**src/rtl/storage_pkg.sv**
```systemverilog
// Shared types and defaults for the storage controller: FSM states, address regions, decode helper.
// Latency: n/a (types and a pure combinational function only).
// Backpressure: n/a.
package storage_pkg;

   localparam int unsigned DEF_MEM_W       = 32;
   localparam int unsigned DEF_SRAM_BYTES  = 8192;
   localparam int unsigned DEF_EXT_AW      = 22;
   localparam int unsigned DEF_TIMEOUT_CYC = 1024;

   typedef enum logic [2:0] {
      IDLE,
      SRAM_RD,
      SRAM_WR,
      EXT_REQ,
      EXT_WAIT,
      RESP,
      PROG
   } state_e;

   typedef enum logic [1:0] {
      REG_SRAM,
      REG_EXT,
      REG_ERR
   } region_e;

   // 64-bit compare so SRAM_BYTES + 2^EXT_AW can exceed the 32-bit address space.
   function automatic region_e decode_region(input logic [31:0]     addr,
                                             input longint unsigned sram_bytes,
                                             input int unsigned     ext_aw);
      longint unsigned a;
      a = {32'd0, addr};
      if (a < sram_bytes) return REG_SRAM;
      if (a < sram_bytes + (64'd1 << ext_aw)) return REG_EXT;
      return REG_ERR;
   endfunction

endpackage

```
**src/rtl/storage_wdt.sv**
```systemverilog
// External-access watchdog: counts cycles while start is high, flags expiry on the LIMIT-th cycle.
// Latency: expired is combinational on the last allowed cycle so the FSM can leave on that edge.
// Backpressure: none; clear has priority over counting.
import storage_pkg::*;

module storage_wdt #(
   parameter int unsigned LIMIT = DEF_TIMEOUT_CYC
) (
   input  logic clk,
   input  logic rst,
   input  logic start,
   input  logic clear,
   output logic expired
);

   localparam int unsigned CW = $clog2(LIMIT + 1);

   logic [CW-1:0] cnt;

   // cnt holds the number of cycles already spent waiting, so the LIMIT-th cycle sees LIMIT-1.
   assign expired = start && (cnt == CW'(LIMIT - 1));

   // Count waiting cycles; hold once expired until the owner clears.
   always_ff @(posedge clk or negedge rst) begin
      if (!rst) begin
         cnt <= '0;
      end else if (clear) begin
         cnt <= '0;
      end else if (start && !expired) begin
         cnt <= cnt + CW'(1);
      end
   end

endmodule

```
**src/rtl/storage_ctrl_v2.sv**
```systemverilog
// Storage controller: single-outstanding requests to on-chip SRAM (with byte RMW) or an external flash engine.
// Latency: SRAM read/full write 2, partial write 3, empty/err 1, external = grant + ack + 1 cycles.
// Backpressure: req_ready only in IDLE with prog_set low; optional watchdog under STORAGE_CTRL_TIMEOUT_EN.
import storage_pkg::*;

module storage_ctrl_v2 #(
   parameter int unsigned MEM_W       = DEF_MEM_W,
   parameter int unsigned SRAM_BYTES  = DEF_SRAM_BYTES,
   parameter int unsigned EXT_AW      = DEF_EXT_AW,
   parameter int unsigned TIMEOUT_CYC = DEF_TIMEOUT_CYC
) (
   input  logic                                    clk,
   input  logic                                    rst,
   input  logic                                    req_valid,
   output logic                                    req_ready,
   input  logic                                    req_we,
   input  logic [31:0]                             req_addr,
   input  logic [MEM_W-1:0]                        req_wdata,
   input  logic [MEM_W/8-1:0]                      req_be,
   output logic                                    rsp_valid,
   output logic [MEM_W-1:0]                        rsp_rdata,
   output logic                                    rsp_err,
   input  logic                                    prog_set,
   input  logic                                    prog_clr,
   output logic                                    prog_active,
   output logic                                    sram_cen,
   output logic                                    sram_wen,
   output logic [$clog2(SRAM_BYTES*8/MEM_W)-1:0]   sram_a,
   output logic [MEM_W-1:0]                        sram_d,
   input  logic [MEM_W-1:0]                        sram_q,
   output logic                                    ext_stb,
   output logic [EXT_AW-1:0]                       ext_addr,
   input  logic                                    ext_stall,
   input  logic                                    ext_ack,
   input  logic [MEM_W-1:0]                        ext_rdata,
   input  logic [2:0]                              eng_spi,
   input  logic [2:0]                              prog_spi,
   output logic [2:0]                              ext_spi
);

   localparam int unsigned BW  = MEM_W / 8;
   localparam int unsigned OFF = $clog2(BW);
   localparam int unsigned SAW = $clog2(SRAM_BYTES * 8 / MEM_W);

   state_e           state;
   region_e          region;
   logic [MEM_W-1:0] wdata_q;
   logic [BW-1:0]    be_q;
   logic             rmw_q;
   logic [MEM_W-1:0] rdata_q;
   logic             rsp_sram;
   logic [MEM_W-1:0] merged;
   logic             ext_busy;
   logic             wdt_expired;

   assign region    = decode_region(req_addr, 64'(SRAM_BYTES), EXT_AW);
   assign req_ready = (state == IDLE) && !prog_set;
   assign ext_spi   = (state == PROG) ? prog_spi : eng_spi;
   assign ext_busy  = (state == EXT_REQ) || (state == EXT_WAIT);

   // SRAM read data arrives the cycle after the access, so it is passed straight through in RESP.
   assign rsp_rdata = rsp_sram ? sram_q : rdata_q;
   assign sram_d    = rmw_q ? merged : wdata_q;

   // Merge enabled bytes of the latched write data over the word just read back.
   always_comb begin
      merged = wdata_q;
      for (int i = 0; i < int'(BW); i++) begin
         if (!be_q[i]) merged[8*i +: 8] = sram_q[8*i +: 8];
      end
   end

`ifdef STORAGE_CTRL_TIMEOUT_EN
   storage_wdt #(
      .LIMIT (TIMEOUT_CYC)
   ) u_wdt (
      .clk     (clk),
      .rst     (rst),
      .start   (ext_busy),
      .clear   (!ext_busy),
      .expired (wdt_expired)
   );
`else
   // Without the watchdog the external wait is unbounded; TIMEOUT_CYC has no effect here.
   localparam bit WDT_NONE = (TIMEOUT_CYC == 0) && 1'b0;
   assign wdt_expired = WDT_NONE;
`endif

   // Main controller FSM; all strobes and response fields are registered.
   always_ff @(posedge clk or negedge rst) begin
      if (!rst) begin
         state       <= IDLE;
         sram_cen    <= 1'b1;
         sram_wen    <= 1'b1;
         sram_a      <= '0;
         ext_stb     <= 1'b0;
         ext_addr    <= '0;
         rsp_valid   <= 1'b0;
         rsp_err     <= 1'b0;
         rdata_q     <= '0;
         rsp_sram    <= 1'b0;
         prog_active <= 1'b0;
         wdata_q     <= '0;
         be_q        <= '0;
         rmw_q       <= 1'b0;
      end else begin
         sram_cen  <= 1'b1;
         sram_wen  <= 1'b1;
         rsp_valid <= 1'b0;
         rsp_err   <= 1'b0;
         rdata_q   <= '0;
         rsp_sram  <= 1'b0;
         case (state)
            IDLE: begin
               if (prog_set) begin
                  state       <= PROG;
                  prog_active <= 1'b1;
               end else if (req_valid) begin
                  wdata_q <= req_wdata;
                  be_q    <= req_be;
                  rmw_q   <= 1'b0;
                  sram_a  <= SAW'(req_addr >> OFF);
                  case (region)
                     REG_SRAM: begin
                        if (!req_we) begin
                           state    <= SRAM_RD;
                           sram_cen <= 1'b0;
                        end else if (req_be == '1) begin
                           state    <= SRAM_WR;
                           sram_cen <= 1'b0;
                           sram_wen <= 1'b0;
                        end else if (req_be == '0) begin
                           state     <= RESP;
                           rsp_valid <= 1'b1;
                        end else begin
                           state    <= SRAM_RD;
                           sram_cen <= 1'b0;
                           rmw_q    <= 1'b1;
                        end
                     end
                     REG_EXT: begin
                        if (!req_we) begin
                           state    <= EXT_REQ;
                           ext_stb  <= 1'b1;
                           ext_addr <= EXT_AW'(req_addr - 32'(SRAM_BYTES));
                        end else begin
                           state     <= RESP;
                           rsp_valid <= 1'b1;
                           rsp_err   <= 1'b1;
                        end
                     end
                     default: begin
                        state     <= RESP;
                        rsp_valid <= 1'b1;
                        rsp_err   <= 1'b1;
                     end
                  endcase
               end
            end
            SRAM_RD: begin
               if (rmw_q) begin
                  state    <= SRAM_WR;
                  sram_cen <= 1'b0;
                  sram_wen <= 1'b0;
               end else begin
                  state     <= RESP;
                  rsp_valid <= 1'b1;
                  rsp_sram  <= 1'b1;
               end
            end
            SRAM_WR: begin
               state     <= RESP;
               rsp_valid <= 1'b1;
            end
            EXT_REQ: begin
               if (wdt_expired) begin
                  state     <= RESP;
                  ext_stb   <= 1'b0;
                  rsp_valid <= 1'b1;
                  rsp_err   <= 1'b1;
               end else if (!ext_stall) begin
                  state   <= EXT_WAIT;
                  ext_stb <= 1'b0;
               end
            end
            EXT_WAIT: begin
               if (wdt_expired) begin
                  state     <= RESP;
                  rsp_valid <= 1'b1;
                  rsp_err   <= 1'b1;
               end else if (ext_ack) begin
                  state     <= RESP;
                  rsp_valid <= 1'b1;
                  rdata_q   <= ext_rdata;
               end
            end
            RESP: begin
               state <= IDLE;
            end
            PROG: begin
               // A simultaneous prog_set keeps the programmer in control.
               if (prog_clr && !prog_set) begin
                  state       <= IDLE;
                  prog_active <= 1'b0;
               end
            end
            default: begin
               state <= IDLE;
            end
         endcase
      end
   end

endmodule

```
**config.mk**
```make
export PLATFORM = asap7
export DESIGN_NAME = storage_ctrl_v2
export DESIGN_NICKNAME = d
export VERILOG_FILES = /design/src/rtl/storage_pkg.sv /design/src/rtl/storage_wdt.sv /design/src/rtl/storage_ctrl_v2.sv
export SDC_FILE = /design/constraint.sdc
export NUM_CORES = 1
export LEC_CHECK = 0
export BUFFER_PORTS_ARGS = -buffer_cell BUFx2_ASAP7_75t_R
export CORE_UTILIZATION = 51
export CORNER = WC
export DETAILED_ROUTE_END_ITERATION = 10
export PLACE_DENSITY = 0.83
export SYNTH_ARGS = -nofsm -noshare
export SYNTH_HDL_FRONTEND = slang
export SYNTH_SLANG_ARGS = --single-unit
```
**constraint.sdc**
```tcl
# times in ps, capacitances in fF
create_clock -name clk -period 520 [get_ports clk]
set_clock_uncertainty 20 [all_clocks]
set_input_delay 52 -clock clk [delete_from_list [all_inputs] [get_ports clk]]
set_output_delay 52 -clock clk [all_outputs]
set_load 1 [all_outputs]
```
# ---- Word level (Yosys, flattened, before mapping)
# Index checks and enable logic that the tools add are counted.
dict set report totals {
  regBits 112
}
dict set report op_classes {
  bitwise 2
  reduce_logical 13
  addsub 1
  order_cmp 2
  eq_ne 16
  muxes 66
}
# op count
set op_table {}
lappend op_table {{2-to-1 mux 32 bit} 4}
lappend op_table {{2-to-1 mux 1 bit} 34}
lappend op_table {{2-to-1 mux 3 bit} 11}
lappend op_table {{< comparator 32 x 14 -> 1 bit, second input constant} 1}
lappend op_table {{< comparator 32 x 23 -> 1 bit, second input constant} 1}
lappend op_table {{2-to-1 mux 8 bit} 4}
lappend op_table {{subtractor 22 x 14 -> 22 bit, second input constant} 1}
lappend op_table {{case mux 3 bit (6 select lines)} 1}
lappend op_table {{inequality test 2 bit, second input constant} 6}
lappend op_table {{case mux 1 bit (2 select lines)} 6}
lappend op_table {{2-to-1 mux 2 bit} 4}
lappend op_table {{equality test 3 x 2 -> 1 bit, second input constant} 2}
lappend op_table {{equality test 3 bit, second input constant} 2}
lappend op_table {{case mux 3 bit (2 select lines)} 1}
lappend op_table {{AND reduction 3 bit} 2}
lappend op_table {{AND reduction 6 bit} 1}
lappend op_table {{AND reduction 5 bit} 1}
lappend op_table {{equality test 4 bit, second input constant} 1}
lappend op_table {{logical NOT 4 bit} 1}
lappend op_table {{inequality test 2 x 1 -> 1 bit, second input constant} 2}
lappend op_table {{case mux 1 bit (4 select lines)} 1}
lappend op_table {{AND reduction 4 bit} 1}
lappend op_table {{nonzero test 2 bit} 2}
lappend op_table {{equality test 3 x 1 -> 1 bit, second input constant} 1}
lappend op_table {{other kinds (7)} 9}

# ---- Depth between registers and ports, before layout
# Gate-level depths: netlist (run 1).
dict set report logic_depth {
  depth_word 10
  ltp_mapped 8
  depth_no_buf 5
}

# ---- Worst setup path after synthesis (run 1)
# Ideal clock, no wire load.
dict set report synth_path {
  kind {in2reg}
  start {input port req_addr[14]}
  end {register ext_addr[18]}
  arrival_time_ps 428.8
  required_ps 466.0
  path_stages 8
  setup_time_ps 34.0
  path_slack_ps 37.2
  path_cell_list {OR5x1 BUFx3 OR5x1 BUFx3 XNOR2x1 NAND2x2 BUFx6f OA21x2}
}
dict set report synth_via {
  elab_chain_len 7
}
# item line_no
set synth_lines {}
lappend synth_lines {{from (decl)} storage_ctrl_v2.sv:17} ;# input logic [31:0] req_addr,
lappend synth_lines {{< comparator 32 x 23 -> 1 bit} storage_pkg.sv:34} ;# if (a < sram_bytes + (64'd1 << ext_aw)) return REG_EXT;
lappend synth_lines {{2-to-1 mux 1 bit (2 in series)} storage_pkg.sv:34}
lappend synth_lines {{2-to-1 mux 2 bit} storage_pkg.sv:35} ;# return REG_ERR;
lappend synth_lines {{2-to-1 mux 2 bit} storage_pkg.sv:34}
lappend synth_lines {{equality test 2 x 1 -> 1 bit} storage_ctrl_v2.sv:123} ;# case (region)
lappend synth_lines {{AND reduction 5 bit (no line)} -}
lappend synth_lines {{to (signal assigned)} storage_ctrl_v2.sv:145} ;# ext_addr <= EXT_AW'(req_addr - 32'(SRAM_BYTES));
lappend synth_lines {{to (decl)} storage_ctrl_v2.sv:32} ;# output logic [EXT_AW-1:0] ext_addr,
# Parallel ways exist; a longest one is shown, timed or not. The select of a mux whose other input is x is not followed.
# A chain may end at the register's enable or synchronous reset.

# ---- Worst setup path in the final report (run 1)
dict set report layout_path {
  start {register state[2]}
  end {output port ext_spi[1]}
}
dict set report layout_via {
  elab_chain_len 2
}
# item line_no
set layout_lines {}
lappend layout_lines {{from (decl)} storage_ctrl_v2.sv:45} ;# state_e state;
lappend layout_lines {{from (signal assigned)} storage_ctrl_v2.sv:92} ;# state <= IDLE;
lappend layout_lines {{from (signal assigned)} storage_ctrl_v2.sv:116} ;# state <= PROG;
lappend layout_lines {{from (signal assigned)} storage_ctrl_v2.sv:126} ;# state <= SRAM_RD;
lappend layout_lines {{equality test 3 bit} storage_ctrl_v2.sv:58} ;# assign ext_spi = (state == PROG) ? prog_spi : eng_spi;
lappend layout_lines {{2-to-1 mux 3 bit} storage_ctrl_v2.sv:58}
lappend layout_lines {{to (decl)} storage_ctrl_v2.sv:38} ;# output logic [2:0] ext_spi
# No other way between the ends.

==> flow_summary.yaml, run 1 <==
status:
  status: "finished clean"
synth:
  yosysTopAreaCell: "DFFASRHQNx1"
  yosys-top-cells-area: "DFFASRHQNx1 50%, AO21x1 9.5%, NOR2x1 7.4%"
  syn_area_um2: 84.1
  synth-warning-count: 1
  synth_top_area_frac: 0.505
  syn_inst: 588
  seq_area_frac_synth: 0.505
  ys_ff_latch: 112
  ys_types: 34
  avgSynthCellArea_um2: 0.143
pwr:
  power_switching_uw: 314
  internal-power_uw: 532
  peakVddDrop_v: 0.00248
  clockPowerShare: 0.119
  swShare: 0.371
  leakage_uw: 1.32
  combPwrFrac: 0.542
  seqPwrFrac: 0.339
  p_per_area_nw_per_um2: 6760
cts:
  cts.clk_slew.worst_paths_ps: 50
  htreeDepth: 3
  cts_root_buf: "BUFx4"
  clk_path_buf_depth: 2
  insertion_delay_ps: 98
  numCtsBuffers: 9
  cts.sinks: 112
  cts_tree: "built"
sta:
  hold_violations: 0
  rsz0062_at_grt: "yes"
  period_share: 0.966
  max_freq_mhz: 1990
  post-route-min-period_ps: 502
  finalSetupViolCount: 0
  fin_ws_ps: 17.5
  slew_viol_final: 0
  relSlewSlack: 0.432
  worst_pin_slew_ps: 182
worst_setup_path:
  cp-startpoint: "state[2]"
  rr_startpoint: "state[1]"
  path_class: "reg2out"
  endpoint: "ext_spi[1]"
  r2r_cells: 7
  required_ps: 448
  ff2ff_setup_slack_ps: 31
  path_common_cell: "BUFx2"
  cp-start-kind: "flop"
  arrival_ps: 430
  crit_path_max_fanout: 10
  path_cells: "BUFx2, INVx1, AND3x2, AND2x2, AO21x1, BUFx2"
  slowest_stage: "DFFASRHQNx1"
  r2r_end: "ext_addr[9]"
  setup.worst_path.end_class: "output pin"
  slowest_delay_ps: 108
floorplan:
  fp.dieH_um: 14.8
  initial_core_util: 0.518
  ios: 253
  coreArea_um2: 162
  die-area_um2: 220
  rows: 47
  die_w_um: 14.8
placed_design:
  detailedPlace.worstSlack_ps: 21.0
  io_buffers: 252
  dp_hpwl_um: 1600
  gp_congestion: 0.585
route:
  dr.pass1.iters: 3
  drtAntennaViolNets: 0
  drc: 0
  vias: 7822
  first_iter_violations: 228
  viasPerCell: 6.30
  drt_wl_total_um: 2330
  avgRoutedWirePerCell_um: 1.88
final_layout:
  synthToLayoutAreaGrowth_pct: 48.9
  n_antenna_cell: 0
  drive_above_1_share: 0.490
  layout_common_cells: "462 x BUFx2, 112 x DFFASRHQNx1, 112 x TIEHIx1"
  finish.utilization: 0.771
  mostFrequentLayoutCell: "BUFx2"
  nets: 1289
global_route:
  grt_pass1_vias: 7561
  overflow: 0
  grt_max_degree: 67
  grt_use_total: 0.126
  grt_pass1_wl_um: 3640
run:
  cap_violations: 0
worst_hold_path:
  min_path_type: "in2reg"
## synthesized netlist by cell type
| cell | instances |
|---|---|
| BUFx4f | 1 |
| OR3x1 | 8 |
| OAI22x1 | 2 |
| AO221x1 | 2 |
| OR5x1 | 2 |
| OA21x2 | 33 |
| OA33x2 | 2 |
| AOI221x1 | 2 |
| AO21x1 | 91 |
| XOR2x2 | 1 |
| NOR2x1 | 71 |
| TIEHIx1 | 1 |
| OAI21x1 | 8 |
| AND3x1 | 51 |
| DFFASRHQNx1 | 112 |
| AOI21x1 | 12 |
| NAND2x1 | 39 |
| BUFx2 | 34 |
| NAND3x1 | 1 |
| MAJx2 | 1 |
| BUFx6f | 1 |
| BUFx3 | 4 |
| AND4x1 | 14 |
| XNOR2x1 | 1 |
| AND2x2 | 17 |
| OR2x2 | 4 |
| AO21x2 | 10 |
| AND5x1 | 1 |
| NAND2x2 | 1 |
| XNOR2x2 | 3 |
| OR4x1 | 3 |
| INVx1 | 53 |
| AO32x1 | 1 |
| NOR3x1 | 1 |
## worst max-delay path: cells and delay by family, from the launching register on
family / cells / cell delay (ps)
DFF: 1 / 108
and+or+nand+nor: 2 / 86
buffers and inverters: 3 / 114
AOI/OAI and AO/OA: 1 / 23
## state kept, by name (all words and copies together) (netlist names)
signal       cells
rmw_q            1
rsp_err          1
state            3
sram_cen         1
rdata_q         32
be_q             4
ext_addr        22
rsp_sram         1
rsp_valid        1
ext_stb          1
wdata_q         32
sram_a          11
prog_active      1
sram_wen         1
## cell type report
cell class                 count  area (um2)
tie                          112        4.90
sequential                   112        42.5
fill                         765        37.2
timing repair buffer         473        35.0
clock inverter                 6       0.525
inverter                      53        2.33
clock buffer                  10        1.09
tap                           94        2.74
multi-input combinational    382        36.2
## metrics by stage
stage                     area [um2]  setup TNS [ps]  std cells  total power (uW)  hold slack, ps
final                            125               0       1242               846            4.32
after global routing             125           -5.44       1242               877           0.310
after CTS                        124               0       1228               840           0.475
after detailed placement         109               0       1022               716            60.4
after global placement           109               0       1022               713            60.0
after floorplan                 89.0               0        699               583           -10.8
## power groups by stage
stage,sequential [uW],clock (uW),combinational [uW]
after floorplan,287,0,296
after global placement,293,0,419
after detailed placement,294,0,422
after CTS,287,102,450
after global routing,290,107,480
final,287,101,459
## kinds of logic (layout without fill, tap and decap cells)
family | after synthesis | count (layout) | share of synthesized area
xor gates and xnor gates | 5 | 5 | 0.00971
DFF | 112 | 112 | 0.505
and+or+nand+nor | 213 | 213 | 0.228
buffers and inverters | 93 | 542 | 0.0643
AOI/OAI and AO/OA | 163 | 163 | 0.191
other | 1 | 112 | 0.000520
adders and majority gates | 1 | 1 | 0.00156
## per-layer routing
metal	vias to the layer above	routed length [um]	global-route usage	share of wire
M2	4043	738	0.271	0.32
M1	2955	-	-	-
M7	-	0	0	0
M3	682	1150	0.261	0.49
M6	0	0	0	0
M4	142	303	0.0358	0.13
M5	0	141	0.0517	0.060
## repair_timing
action                                  4_1_cts  5_1_grt
hold buffers                                188       13
endpoints found under the setup margin       38       29
endpoints found under the hold margin       166       14
setup buffers                                 2        1
## worst min path at each step
stage | from | endpoint | depth (start not counted)
global placement | ext_rdata[0] | rdata_q[0] | 2
detailed placement | ext_rdata[31] | rdata_q[31] | 2
CTS | ext_rdata[10] | rdata_q[10] | 4
global route | req_addr[7] | ext_addr[7] | 4
floorplan | rst | sram_cen | 0
finish | req_addr[16] | ext_addr[16] | 4
No activity file was read; power rests on OpenSTA's default activity.
==> run 2, diff against run 1 <==
--- a/config.mk
+++ b/config.mk
@@ -8,6 +8,7 @@
 export BUFFER_PORTS_ARGS = -buffer_cell BUFx2_ASAP7_75t_R
 export CORE_UTILIZATION = 51
 export CORNER = WC
+export CTS_BUF_LIST = BUFx16f_ASAP7_75t_R
 export DETAILED_ROUTE_END_ITERATION = 10
 export PLACE_DENSITY = 0.83
 export SYNTH_ARGS = -nofsm -noshare
==> run 2 against run 1 <==
Global-route usage decreased by 1.1 points; critical path depth decreased by 1; sequential share of layout area grew 2.4 points; flip-flop and latch count did not move; non-clock buffer count decreased by 136; maximum frequency down 2.3%; die area unchanged; final area decreased by 6.6%; hold slack worse by 2.2 ps; combinational power is 6.1% lower; final cell count decreased by 11%; clock-buffer cell count down 1; largest cell class unchanged; highest routed layer unchanged.
==> flow_summary.yaml, run 2 (synthesized netlist as in run 1, its figures left out) <==
status:
  status: "finished clean"
final_layout:
  layout_common_cells: "328 x BUFx2, 112 x DFFASRHQNx1, 112 x TIEHIx1"
  mostFrequentLayoutCell: "BUFx2"
  synthToLayoutAreaGrowth_pct: 39.1
  stdcell_count: 1106
  n_antenna_cell: 0
  finish.utilization: 0.721
  nets: 1153
  drive_above_1_share: 0.420
  largestRegisters: "rdata_q: 32 flops, wdata_q: 32 flops, ext_addr: 22 flops"
floorplan:
  die_w_um: 14.8
  fp.dieH_um: 14.8
  rows: 47
  coreArea_um2: 162
  initial_core_util: 0.518
  die-area_um2: 220
  ios: 253
sta:
  hold_violations: 0
  rsz0062_at_grt: "yes"
  worst_pin_slew_ps: 240
  max_freq_mhz: 1940
  finalSetupViolCount: 0
  setup-tns-final_ps: 0
  relSlewSlack: 0.251
  slew_viol_final: 0
  fin_ws_ps: 5.45
  period_share: 0.990
  post-route-min-period_ps: 515
cts:
  cts.sinks: 112
  insertion_delay_ps: 67
  htreeDepth: 3
  cts_root_buf: "BUFx16f"
  clk_path_buf_depth: 2
  numCtsBuffers: 9
  cts_setup_buffers: 0
  cts.clk_slew.worst_paths_ps: 19
  cts_tree: "built"
global_route:
  grt_pass1_vias: 6787
  grt_use_m2: 0.262
  use_m4: 0.0338
  overflow: 0
  grt_max_degree: 71
  grt_use_total: 0.115
  use_m3: 0.221
  top_usage_layer: "M2"
  grt_pass1_wl_um: 3330
worst_setup_path:
  cp-start-kind: "flop"
  required_ps: 448
  setup.worst_path.end_class: "output pin"
  arrival_ps: 443
  path_class: "reg2out"
  crit_path_max_fanout: 16
route:
  avgRoutedWirePerCell_um: 1.91
  dr.pass1.iters: 3
  vias: 7206
  first_iter_violations: 200
  viasPerCell: 6.52
  drt_wl_total_um: 2120
  drtAntennaViolNets: 0
  drc: 0
pwr:
  p_per_area_nw_per_um2: 7670
  leakage_uw: 1.21
  peakVddDrop_v: 0.00322
placed_design:
  dp_hpwl_um: 1600
  io_buffers: 252
  dpl.cell_count: 1022
  detailedPlace.worstSlack_ps: 21.0
  gp_congestion: 0.585
worst_hold_path:
  min_path_type: "in2reg"
run:
  cap_violations: 0
[run 2: changes by cell type in the layout (fill, tap and decap cells not counted), sizes merged]
cell  previous run  this run
BUF            483       346
INV             59        60
[run 2: layer usage]
layer  part of all wire  wire (um)  vias up
M3                 0.46        981      648
M2                 0.34        717     3731
M6                    0          0        0
M1                    -          -     2683
M7                    0          0        -
M5                0.065        138        0
M4                 0.13        278      144
[run 2: worst paths after layout]
path                                    from      endpoint  slack, ps  depth (start not counted)
worst max-delay path                   rmw_q     sram_d[2]          5                          5
worst min-delay path               req_be[0]       be_q[0]          2                          2
worst max register to register      state[0]   ext_addr[9]         50                          6
worst min register to register  ext_addr[16]  ext_addr[16]         66                          1
max in group asynchronous                rst  ext_addr[14]        282                          3
min in group asynchronous                rst    rdata_q[6]         13                          2
[run 2: cell type report]
| class | instances | area, um2 |
|---|---|---|
| flip-flops and latches | 112 | 42.5 |
| well taps | 94 | 2.74 |
| clock buffers | 9 | 2.89 |
| repair buffers | 337 | 24.9 |
| fillers | 819 | 45.4 |
| tie cells | 112 | 4.90 |
| clock inverters | 7 | 0.583 |
| inverters | 53 | 2.32 |
| multi-input cells | 382 | 36.2 |
[run 2: per-stage QoR]
step                      area [um2]  total power, uW  hold slack, ps
after floorplan                 89.0              583           -10.8
after global placement           109              713            60.0
after detailed placement         109              716            60.4
after CTS                        117              898          0.0486
after global routing             117              928            1.16
final                            117              898            2.08
[run 2: worst max-delay path: stages (launching register included)]
cell,delay (ps)
DFFASRHQNx1,129
INVx1,49
AND2x2,86
NOR2x1,38
AO21x1,39
BUFx2,32
[run 2: power breakdown]
part,switching [uW],leakage [uW],internal (uW)
registers,41.0,0.246,250
clock network,77.3,0.0728,98.1
logic,197,0.890,233
[run 2: what timing repair did]
item / 4_1_cts / 5_1_grt
setup endpoints to repair: 0 / 12
hold buffers: 67 / 1
resized for setup: 0 / 0
endpoints found under the hold margin: 67 / 1
